===== config.mk =====
export PLATFORM = ihp-sg13g2
export DESIGN_NAME = popcount_serial
export DESIGN_NICKNAME = d
export VERILOG_FILES = /design/src/rtl/popcount_pkg.sv /design/src/rtl/popcount_chunk.sv /design/src/rtl/popcount_serial.sv
export SDC_FILE = /design/constraint.sdc
export NUM_CORES = 1
export LEC_CHECK = 0
export ABC_CLOCK_PERIOD_IN_PS = 970
export BUFFER_PORTS_ARGS = -buffer_cell sg13g2_buf_4
export CAP_MARGIN = 20
export CORE_MARGIN = 30
export CORE_UTILIZATION = 25
export CTS_CLUSTER_SIZE = 7
export DETAILED_ROUTE_END_ITERATION = 12
export PLACE_DENSITY_LB_ADDON = 0.12
export SETUP_SLACK_MARGIN = 0.1
export SYNTH_ARGS = -nofsm -noshare
export SYNTH_HDL_FRONTEND = slang
export SYNTH_SLANG_ARGS = --single-unit

===== constraint.sdc =====
create_clock -name clk -period 0.97 [get_ports clk]
set_input_delay 0.097 -clock clk [delete_from_list [all_inputs] [get_ports clk]]
set_output_delay 0.097 -clock clk [all_outputs]
set_load 0.05 [all_outputs]

===== src/rtl/popcount_pkg.sv =====
// Shared types and elaboration-time helpers for the serial popcount block.
package popcount_pkg;

    typedef enum logic [1:0] {
        IDLE  = 2'd0,
        COUNT = 2'd1,
        DONE  = 2'd2
    } state_t;

    function automatic int clog2(input int v);
        int r;
        r = 0;
        while ((1 << r) < v) r++;
        return r;
    endfunction

    function automatic int ceil_div(input int a, input int b);
        return (a + b - 1) / b;
    endfunction

endpackage


===== src/rtl/popcount_chunk.sv =====
// Combinational population count of one CHUNK-bit slice.
module popcount_chunk
    import popcount_pkg::*;
#(
    parameter  int CHUNK = 3,
    localparam int KW    = clog2(CHUNK + 1)
) (
    input  logic [CHUNK-1:0] bits,
    output logic [KW-1:0]    cnt
);

    always_comb begin
        cnt = '0;
        for (int i = 0; i < CHUNK; i++) begin
            cnt = cnt + KW'(bits[i]);
        end
    end

endmodule


===== src/rtl/popcount_serial.sv =====
// Serial popcount: accepts one operand, counts CHUNK bits per clock, then
// presents the total until the consumer takes it.
module popcount_serial
    import popcount_pkg::*;
#(
    parameter  int WIDTH = 15,
    parameter  int CHUNK = 3,
    localparam int CW    = clog2(WIDTH + 1)
) (
    input  logic             clk,
    input  logic             rst,
    input  logic             in_valid,
    output logic             in_ready,
    input  logic [WIDTH-1:0] data,
    input  logic             count_zeros,
    output logic             out_valid,
    input  logic             out_ready,
    output logic [CW-1:0]    count
);

    localparam int NCH = ceil_div(WIDTH, CHUNK);
    localparam int PW  = NCH * CHUNK;
    localparam int IW  = (NCH > 1) ? clog2(NCH) : 1;
    localparam int KW  = clog2(CHUNK + 1);

    state_t          state, state_nx;
    logic [PW-1:0]   op_q;
    logic [IW-1:0]   idx_q;
    logic [CW-1:0]   acc_q;
    logic [CW-1:0]   count_q;
    logic [KW-1:0]   chunk_cnt;
    logic [WIDTH-1:0] opnd;
    logic            last_chunk;

    // Inversion happens at capture, so zero-counting reuses the ones counter;
    // the padding above WIDTH is zero-filled and contributes nothing.
    assign opnd       = count_zeros ? ~data : data;
    assign last_chunk = (idx_q == IW'(NCH - 1));

    popcount_chunk #(.CHUNK(CHUNK)) u_chunk (
        .bits (op_q[CHUNK-1:0]),
        .cnt  (chunk_cnt)
    );

    always_ff @(posedge clk) begin
        if (rst) state <= IDLE;
        else     state <= state_nx;
    end

    always_comb begin
        state_nx = state;
        case (state)
            IDLE:    if (in_valid)   state_nx = COUNT;
            COUNT:   if (last_chunk) state_nx = DONE;
            DONE:    if (out_ready)  state_nx = IDLE;
            default: state_nx = IDLE;
        endcase
    end

    // The operand shifts down one chunk per cycle, so the chunk at idx is
    // always in the low CHUNK bits.
    always_ff @(posedge clk) begin
        if (rst) begin
            op_q    <= '0;
            idx_q   <= '0;
            acc_q   <= '0;
            count_q <= '0;
        end else begin
            case (state)
                IDLE: begin
                    if (in_valid) begin
                        op_q  <= PW'(opnd);
                        idx_q <= '0;
                        acc_q <= '0;
                    end
                end
                COUNT: begin
                    op_q  <= op_q >> CHUNK;
                    idx_q <= idx_q + IW'(1);
                    acc_q <= acc_q + CW'(chunk_cnt);
                    if (last_chunk) count_q <= acc_q + CW'(chunk_cnt);
                end
                DONE: begin
                    if (out_ready) count_q <= '0;
                end
                default: ;
            endcase
        end
    end

    assign in_ready  = (state == IDLE);
    assign out_valid = (state == DONE);
    assign count     = count_q;

endmodule


==> results.py, run 1 <==
metrics = {
    "run_status": {
        "status": "finished, final reports clean",
    },
    "timing": {
        "fin_crit_ns": 0.965,
        "finalSetupViolations": 0,
        "maxSlewViolCount": 0,
        "setup_slack_ns": 0.00548,
        "fmax_mhz": 1040,
        "rsz0062_at_grt": "true",
        "hold_violations": 0,
        "fin_skew_ns": 0.00414,
        "tightest_slew_ns": 0.187,
        "slew_headroom_pct": 92.5,
        "fin_crit_sh_pct": 99.4,
        "drv_fanout": 0,
    },
    "logic_synthesis": {
        "synth-xor-area-share_pct": 8.73,
        "avgSynthCellArea_um2": 15.6,
        "netlist-cell-type-count": 29,
        "syn_area_mm2": 0.00299,
        "ys.warnings.count": 1,
        "synthMuxAreaShare_pct": 1.88,
        "synth_compound_area_share_pct": 15.9,
        "seq_area_frac_synth_pct": 45.8,
        "synthSimpleGateAreaFrac_pct": 21.9,
        "synth_comb_area_leader": "simple AND/OR/NAND/NOR gates",
        "synth-seq-cells": 28,
        "postSynthCellCount": 192,
    },
    "finish": {
        "layout_common_cells": "buf_1 (32), buf_4 (31), tiehi (28)",
        "num-nets-final": 305,
        "n_antenna_cell": 0,
        "fill_cells": 781,
        "layout-drive-gt1-share_pct": 27.6,
        "finalInstanceArea_mm2": 0.00417,
        "final_common_cell": "buf_1",
        "syn_to_final_growth_pct": 39.3,
    },
    "floorplan": {
        "die_h_um": 169,
        "fp.coreArea_mm2": 0.0115,
        "fp.dieW_um": 169,
        "rows": 28,
        "io_pins": 26,
        "start_util_pct": 26.0,
        "dieArea_mm2": 0.0287,
        "n_tap_cell": 0,
    },
    "setup_path": {
        "critPathLaunchType": "flop",
        "critPathRequiredTime_ns": 1.05,
        "crit_path_end_kind": "flop",
        "crit_fanout": 4,
        "crit_type": "reg -> reg",
        "crit_arrival_ns": 1.04,
    },
    "hold_path": {
        "holdCritPathClass": "in -> reg",
    },
    "clock_network": {
        "clk_pin_slew_worst_paths_ns": 0.05,
        "cts_buffers": 5,
        "ctsHoldBuffers": 0,
        "clk_latency_ns": 0.20,
        "cts_sinks": 28,
        "tritoncts": "done",
        "cts_buffer_depth": 2,
        "htreeDepth": 2,
        "root_buffer": "buf_4",
    },
    "global_routing": {
        "antenna_found_initial": 0,
        "overflow": 0,
        "grt.total_usage_pct": 3.01,
        "grt_max_degree": 9,
        "grt_pass1_wl_um": 9750,
        "grt_pass1_vias": 1552,
    },
    "detailed_routing": {
        "via_per_inst": 5.04,
        "via_count": 1442,
        "drc": 0,
        "first_pass_iters": 4,
        "routed_wl_um": 6270,
        "detail-route-antenna-nets": 0,
        "routedWlPerCell_um": 21.9,
        "first_iter_violations": 65,
    },
    "power_and_ir_drop": {
        "p_leak_nw": 478,
        "peakVddDrop_mv": 3.63,
        "total_power_w": 0.00257,
        "p_per_area_mw_per_mm2": 617,
    },
    "place": {
        "preCtsSetupSlack_ns": 0.00895,
        "place_hpwl_um": 4840,
        "place_congestion": 0.482,
        "dpl-instance-area_mm2": 0.00372,
        "numPortBuffers": 25,
    },
    "run": {
        "cap_viol_max_count": 0,
    },
}
stage by stage:
stage	hold WS [ns]	setup TNS (ns)	utilization (%)	instances
after CTS	0.0362	-0.00934	33.6	273
after detailed placement	0.253	0	32.2	262
final	0.0419	0	36.2	286
after global routing	0.0259	-0.324	36.2	286
after floorplan	0.239	0	-	219
after global placement	0.253	0	32.2	262
worst max-delay path, stage by stage (launching register included):
cell,delay [ns]
dfrbpq_2,0.20
or2_1,0.13
a22oi_1,0.18
a21oi_2,0.13
mux2_1,0.16
a21oi_2,0.05
power breakdown:
part | total (W) | switching [W] | internal, W
logic | 0.000429 | 0.000201 | 0.000228
registers | 0.00166 | 0.0000241 | 0.00164
clock network | 0.000479 | 0.000253 | 0.000226
final timing paths:
path,end,start,slack [ns],cells past startpoint
min,acc_q[3],rst,0.04,2
max reg2reg,acc_q[3],op_q[1],0.005,5
max,acc_q[3],op_q[1],0.005,5
min reg2reg,count[2],count[2],0.31,2
cell families after synthesis:
family,after synthesis
AO/OA/AOI/OAI,43
multiplexers,3
AND/OR/NAND/NOR,76
flip-flops,28
other,1
XOR/XNOR,18
buffers and inverters,23
cells in the mapped netlist, drive strengths merged:
master  instances  area [um2]
nor2           33         240
dfrbpq         28        1370
a22oi          15         163
xnor2          15         218
a21oi          13         129
inv            12        65.3
buf            11         102
nor3           10        98.0
a21o            7        88.9
nand2           6        43.5
nand3           6        54.4
nor2b           6        54.4
nand3b          5        63.5
a221oi          4        58.1
o21ai           4        36.3
and2            3        27.2
mux2            3        56.2
or2             3        29.0
xor2            3        43.5
and3            2        25.4
nand2b          1        9.07
nand4           1        10.9
tiehi           1        7.26
per-layer routing:
layer / share of wire [%] / wire length, um / track usage (%)
Metal3: 39 / 2430 / 4.52
Metal5: 0 / 0 / 0
Metal2: 60 / 3790 / 7.91
Metal4: 0.70 / 44 / 0
final cells by class:
class	instances	area [um2]	area share [%]
timing repair buffer	70	876	21.0
tie	28	203	4.87
inverter	12	70.8	1.70
sequential	28	1380	33.1
multi-input combinational	140	1540	37.0
clock buffer	8	94.3	2.26
state kept, by name, indices dropped and copies added (netlist names):
signal	count
acc_q	4
count	4
idx_q	3
op_q	15
state	2
what timing repair did:
action                     in CTS  in global routing
setup buffers                   3                 13
gates resized for setup         8                 34
hold endpoints to repair        0                  0
setup endpoints to repair      16                 25
cloned                          0                  0
pin swaps                       9                 40
No activity file was read; power rests on OpenSTA's default activity.
==> inputs of run 2 (changes only) <==
--- a/config.mk
+++ b/config.mk
@@ -5,7 +5,7 @@
 export SDC_FILE = /design/constraint.sdc
 export NUM_CORES = 1
 export LEC_CHECK = 0
-export ABC_CLOCK_PERIOD_IN_PS = 970
+export ABC_AREA = 1
 export BUFFER_PORTS_ARGS = -buffer_cell sg13g2_buf_4
 export CAP_MARGIN = 20
 export CORE_MARGIN = 30
==> run 2 against run 1 <==
Effect of this change: the run now ends with negative setup slack unresolved; first-iteration DRC count decreased by 31%; cell count decreased by 0.35%; final area decreased by 2.0%; non-clock buffer count decreased by 1; largest power group unchanged.
==> results.py, run 2 <==
metrics = {
    "finish": {
        "layout_common_cells": "o21ai_1 (30), nand2_1 (29), buf_4 (29)",
        "n_antenna_cell": 0,
        "syn_to_final_growth_pct": 44.0,
        "layout-drive-gt1-share_pct": 31.9,
        "largest-register": "op_q",
        "num-nets-final": 305,
        "fill_cells": 754,
        "final_common_cell": "o21ai_1",
        "largest_reg_flops": 15,
        "final_util_pct": 36.4,
    },
    "global_routing": {
        "grt_max_degree": 9,
        "grt.total_usage_pct": 2.96,
        "overflow": 0,
        "antenna_found_initial": 0,
        "grt_pass1_wl_um": 9130,
        "grt_pass1_vias": 1512,
    },
    "logic_synthesis": {
        "ys.warnings.count": 1,
        "seq_area_frac_synth_pct": 48.3,
        "synth.most_common_cell": "nand2_1",
        "synth-seq-cells": 28,
        "netlist_top_cells_area": "dfrbpq_1 (48%), nand2_1 (11%), o21ai_1 (9.6%), a21oi_1 (9.3%), xnor2_1 (6.6%)",
        "postSynthCellCount": 191,
        "synth_largest_area_cell": "dfrbpq_1",
        "syn_area_mm2": 0.00284,
        "synth_ff_type": "dfrbpq_1",
        "netlist-cell-type-count": 22,
        "yosys.area.top_type_share_pct": 48.3,
        "synth_commonest_cells": "nand2_1 (42), o21ai_1 (30), a21oi_1 (29)",
        "avgSynthCellArea_um2": 14.9,
    },
    "timing": {
        "rsz0062_at_grt": "true",
        "fin_crit_sh_pct": 103,
        "setup_slack_ns": -0.0260,
        "maxSlewViolCount": 0,
        "tightest_slew_ns": 0.163,
        "fmax_mhz": 1000,
        "slew_headroom_pct": 93.5,
        "hold_violations": 0,
        "finalSetupTns_ns": -0.0773,
        "hold_ws_ns": 0.0488,
        "drv_fanout": 0,
        "fin_crit_ns": 0.996,
        "finalSetupViolations": 5,
        "fin_skew_ns": 0.00673,
    },
    "floorplan": {
        "fp.dieW_um": 167,
        "n_tap_cell": 0,
        "rows": 28,
        "start_util_pct": 25.3,
        "die_h_um": 167,
        "io_pins": 26,
        "fp.coreArea_mm2": 0.0112,
        "dieArea_mm2": 0.0277,
    },
    "setup_path": {
        "crit_arrival_ns": 1.08,
        "r2r_cells": 10,
        "r2r_end": "count[2]",
        "critPathLaunchType": "flop",
        "crit_start": "op_q[1]",
        "crit_path_end_kind": "flop",
        "crit_type": "reg -> reg",
        "crit_fanout": 4,
        "cp-endpoint": "count[2]",
        "critPathRequiredTime_ns": 1.05,
        "r2r-start": "op_q[1]",
        "reg2reg_slack_ns": -0.03,
    },
    "detailed_routing": {
        "via_count": 1406,
        "first_iter_violations": 45,
        "wl_metal4_um": 55,
        "via_per_inst": 4.93,
        "detail-route-antenna-nets": 0,
        "first_pass_iters": 4,
        "routed-wl-metal3_um": 2250,
        "drc": 0,
        "routedWlPerCell_um": 20.3,
        "drt-metal2-wl_um": 3470,
        "routed_wl_um": 5780,
    },
    "power_and_ir_drop": {
        "p_per_area_mw_per_mm2": 709,
        "p_leak_nw": 467,
        "peakVddDrop_mv": 3.58,
    },
    "clock_network": {
        "clk_latency_ns": 0.21,
        "ctsHoldBuffers": 0,
        "cts_buffer_depth": 2,
        "cts_sinks": 28,
        "root_buffer": "buf_4",
        "clk_pin_slew_worst_paths_ns": 0.06,
        "tritoncts": "done",
        "htreeDepth": 2,
        "cts_buffers": 5,
    },
    "run": {
        "cap_viol_max_count": 0,
    },
    "place": {
        "numPortBuffers": 25,
        "place_hpwl_um": 4460,
        "place_congestion": 0.474,
        "preCtsSetupSlack_ns": -0.0372,
    },
    "hold_path": {
        "holdCritPathClass": "in -> reg",
    },
    "run_status": {
        "status": "finished, violations left",
        "violations": "negative setup slack",
    },
}
-- run 2: changes by cell type after synthesis, moves of 3 or more --
cell | previous run | this run
o21ai_1 | 4 | 30
buf_1 | 7 | 4
nand2_1 | 6 | 42
nor3_1 | 9 | 1
a221oi_1 | 4 | 0
a22oi_1 | 15 | 0
nand3b_1 | 5 | 0
a21o_1 | 7 | 0
and2_1 | 3 | 0
nor2b_1 | 6 | 0
nor2_1 | 33 | 6
a21oi_1 | 11 | 29
-- run 2: routing by layer --
metal | vias to the layer above | GRT usage, % | part of all wire (%)
Metal3 | 12 | 4.32 | 39
Metal2 | 582 | 7.95 | 60
Metal4 | 0 | 0 | 0.95
Metal5 | - | 0 | 0
Metal1 | 812 | - | -
-- run 2: repair_timing --
item | in CTS | in global routing
setup endpoints to repair | 25 | 29
gates cloned | 0 | 0
setup buffers | 8 | 2
gates resized for setup | 32 | 15
pin swaps | 12 | 17
-- run 2: worst min path at each step --
stage | endpoint | slack, ns | from | depth (start not counted)
floorplan | count[0] | 0.15 | rst | 1
global placement | state[0] | 0.26 | rst | 2
global route | op_q[13] | 0.03 | rst | 2
detailed placement | op_q[13] | 0.26 | rst | 2
finish | state[0] | 0.05 | rst | 2
CTS | op_q[13] | 0.04 | rst | 2
-- run 2: metrics by stage --
| stage | total power (W) | cells | instance area (um2) |
|---|---|---|---|
| 6_report | 0.00290 | 285 | 4090 |
| 5_1_grt | 0.00304 | 285 | 4090 |
| 4_1_cts | 0.00291 | 283 | 4020 |
| 3_5_place_dp | 0.00229 | 268 | 3630 |
| 3_3_place_gp | 0.00228 | 268 | 3630 |
| 2_1_floorplan | 0.00209 | 218 | 3090 |
-- run 2: kinds of logic (layout without fill, tap and decap cells) --
| logic type | Yosys count | count (layout) | synth area share, % |
|---|---|---|---|
| compound gates | 61 | 61 | 19.9 |
| xor+xnor | 17 | 17 | 8.70 |
| buf+inv | 23 | 90 | 5.95 |
| flops | 28 | 28 | 48.3 |
| other cells | 1 | 28 | 0.256 |
| simple gates | 61 | 61 | 16.9 |
-- run 2: final cells by class --
| cell class | instances | area (um2) | share of cell area [%] |
|---|---|---|---|
| sequential | 28 | 1380 | 33.8 |
| inverter | 14 | 111 | 2.71 |
| multi-input combinational | 139 | 1370 | 33.6 |
| clock buffer | 7 | 87.1 | 2.13 |
| timing repair buffer | 69 | 931 | 22.8 |
| tie | 28 | 203 | 4.97 |
-- run 2: where the power goes --
| group | internal [W] | switching (W) |
|---|---|---|
| Sequential | 0.00170 | 0.0000493 |
| Combinational | 0.000348 | 0.000328 |
| Clock | 0.000214 | 0.000261 |
-- run 2: critical path: stages, from the launching register on --
cell      delay (ns)
dfrbpq_2        0.21
inv_2           0.03
nand2_2         0.07
a21oi_1         0.08
nand2_1         0.07
nand2_2         0.05
nand2_2         0.05
nand2_2         0.05
xor2_1          0.13
nand2_1         0.08
a21oi_2         0.06
==> inputs of run 3 (changes only) <==
==> constraint.sdc (replaced) <==
create_clock -name clk -period 0.85 [get_ports clk]
set_input_delay 0.085 -clock clk [delete_from_list [all_inputs] [get_ports clk]]
set_output_delay 0.085 -clock clk [all_outputs]
set_load 0.05 [all_outputs]
==> run 3 against run 2 <==
Effect of this change: largest cell class is now multi-input combinational cells; wire length is 2.8% higher; critical endpoint is now idx_q[1]; global-route usage is essentially flat; hold slack worse by 0.021 ns; largest power group unchanged; the flow still finishes with violations (negative setup slack).
==> results.py, run 3 (synthesis results as in run 2) <==
metrics = {
    "run_status": {
        "status": "finished, violations left",
        "violations": "negative setup slack",
    },
    "power_and_ir_drop": {
        "total_power_w": 0.00332,
        "power_frac_comb_pct": 23.3,
        "p_clk_share_pct": 16.8,
        "p_switching_w": 0.000748,
        "p_per_area_mw_per_mm2": 801,
        "p_sw_share_pct": 22.5,
        "p_leak_nw": 463,
        "peakVddDrop_mv": 4.99,
        "seqPwrFrac_pct": 59.9,
        "p_int_w": 0.00257,
    },
    "clock_network": {
        "clk_latency_ns": 0.20,
        "clk_pin_slew_worst_paths_ns": 0.05,
        "root_buffer": "buf_4",
        "tritoncts": "done",
        "cts_sinks": 28,
        "cts_buffers": 5,
        "cts_buffer_depth": 2,
        "htreeDepth": 2,
    },
    "global_routing": {
        "grt_pass1_vias": 1524,
        "antenna_found_initial": 0,
        "grt_pass1_wl_um": 9480,
        "grt_max_degree": 9,
        "overflow": 0,
        "grt.total_usage_pct": 2.99,
    },
    "finish": {
        "n_antenna_cell": 0,
        "layout-drive-gt1-share_pct": 32.6,
        "fill_cells": 754,
        "final_common_cell": "buf_1",
        "largest_reg_flops": 15,
        "layout_common_cells": "buf_1 (41), o21ai_1 (30), nand2_1 (29)",
        "num-nets-final": 317,
        "largest-register": "op_q",
        "syn_to_final_growth_pct": 46.1,
        "finalInstanceArea_mm2": 0.00415,
    },
    "detailed_routing": {
        "first_iter_violations": 33,
        "drc": 0,
        "first_pass_iters": 4,
        "via_per_inst": 4.80,
        "routedWlPerCell_um": 19.9,
        "detail-route-antenna-nets": 0,
        "routed_wl_um": 5940,
        "via_count": 1429,
    },
    "setup_path": {
        "r2r-start": "state[0]",
        "critPathRequiredTime_ns": 0.92,
        "crit_path_end_kind": "flop",
        "r2r_end": "idx_q[1]",
        "crit_type": "reg -> reg",
        "r2r_cells": 9,
        "reg2reg_slack_ns": -0.14,
        "crit_fanout": 5,
        "crit_arrival_ns": 1.06,
        "critPathLaunchType": "flop",
        "crit_start": "state[0]",
    },
    "timing": {
        "maxSlewViolCount": 0,
        "tightest_slew_ns": 0.170,
        "fmax_mhz": 1010,
        "finalSetupViolations": 26,
        "fin_crit_ns": 0.992,
        "setup_slack_ns": -0.142,
        "fin_crit_sh_pct": 117,
        "fin_skew_ns": 0.00642,
        "drv_fanout": 0,
        "slew_headroom_pct": 93.2,
        "hold_violations": 0,
        "rsz0062_at_grt": "true",
    },
    "place": {
        "place_hpwl_um": 4640,
        "place_congestion": 0.485,
        "numPortBuffers": 25,
        "dpl-instance-area_mm2": 0.00374,
    },
    "floorplan": {
        "n_tap_cell": 0,
        "rows": 28,
        "start_util_pct": 25.3,
        "fp.coreArea_mm2": 0.0112,
        "io_pins": 26,
        "fp.dieW_um": 167,
        "die_h_um": 167,
        "dieArea_mm2": 0.0277,
    },
    "run": {
        "cap_viol_max_count": 0,
    },
    "hold_path": {
        "holdCritPathClass": "in -> reg",
        "whs_endpoint": "state[0]",
        "holdPathStages": 2,
        "holdCritStartpoint": "rst",
    },
}
==> run 3: cell types whose count changed in the layout (fill, tap and decap cells not counted), sizes merged <==
cell	before	now
buf	76	89
==> run 3: how the worst max path moves through the flow <==
stage / endpoint / depth (start not counted)
final: idx_q[1] / 9
after global routing: count[3] / 10
after CTS: count[2] / 9
after detailed placement: count[3] / 10
after global placement: count[2] / 9
after floorplan: count[1] / 8
==> run 3: timing repair <==
item,4_1_cts,5_1_grt
setup endpoints to repair,30,30
setup buffers,13,4
endpoints found under the hold margin,0,0
resized for setup,24,12
cloned,0,0
pin swaps,13,17
hold buffers,0,0
==> run 3: metrics by stage <==
step	cells	hold slack [ns]	setup WS, ns	util (%)	TNS (ns)
floorplan	218	0.138	-0.137	-	-0.852
global placement	273	0.250	-0.122	33.3	-2.27
detailed placement	273	0.248	-0.154	33.3	-2.41
global route	298	0.0203	-0.249	36.9	-4.84
CTS	294	0.0252	-0.149	36.2	-1.89
finish	298	0.0282	-0.142	36.9	-3.00
==> run 3: per-layer routing <==
metal	share of wire (%)	routed length (um)	vias up	GRT usage [%]
Metal1	-	-	835	-
Metal5	0	0	-	0
Metal4	0.067	4	0	0
Metal2	56	3350	592	7.39
Metal3	44	2590	2	4.85
==> run 3: cell type report <==
| class | instances | area [um2] | share of cell area [%] |
|---|---|---|---|
| clock buffer | 8 | 94.3 | 2.28 |
| inverter | 14 | 114 | 2.76 |
| multi-input combinational | 139 | 1420 | 34.2 |
| sequential | 28 | 1380 | 33.3 |
| tie | 28 | 203 | 4.90 |
| timing repair buffer | 81 | 936 | 22.6 |
==> run 3: power by group through the flow <==
stage | clock network, W | registers [W] | logic [W]
5_1_grt | 0.000628 | 0.00200 | 0.000857
3_3_place_gp | 0 | 0.00201 | 0.000643
4_1_cts | 0.000580 | 0.00199 | 0.000747
6_report | 0.000556 | 0.00199 | 0.000774
2_1_floorplan | 0 | 0.00202 | 0.000437
3_5_place_dp | 0 | 0.00201 | 0.000642
==> run 3: critical path, cell delays in order, from the launching register on <==
cell and delay, ns:
dfrbpq_2 0.22, inv_4 0.03, nor2_2 0.09, inv_4 0.05, buf_8 0.07, buf_8 0.07, nand2_2 0.08, buf_2 0.11
a21oi_2 0.05, nor3_1 0.10
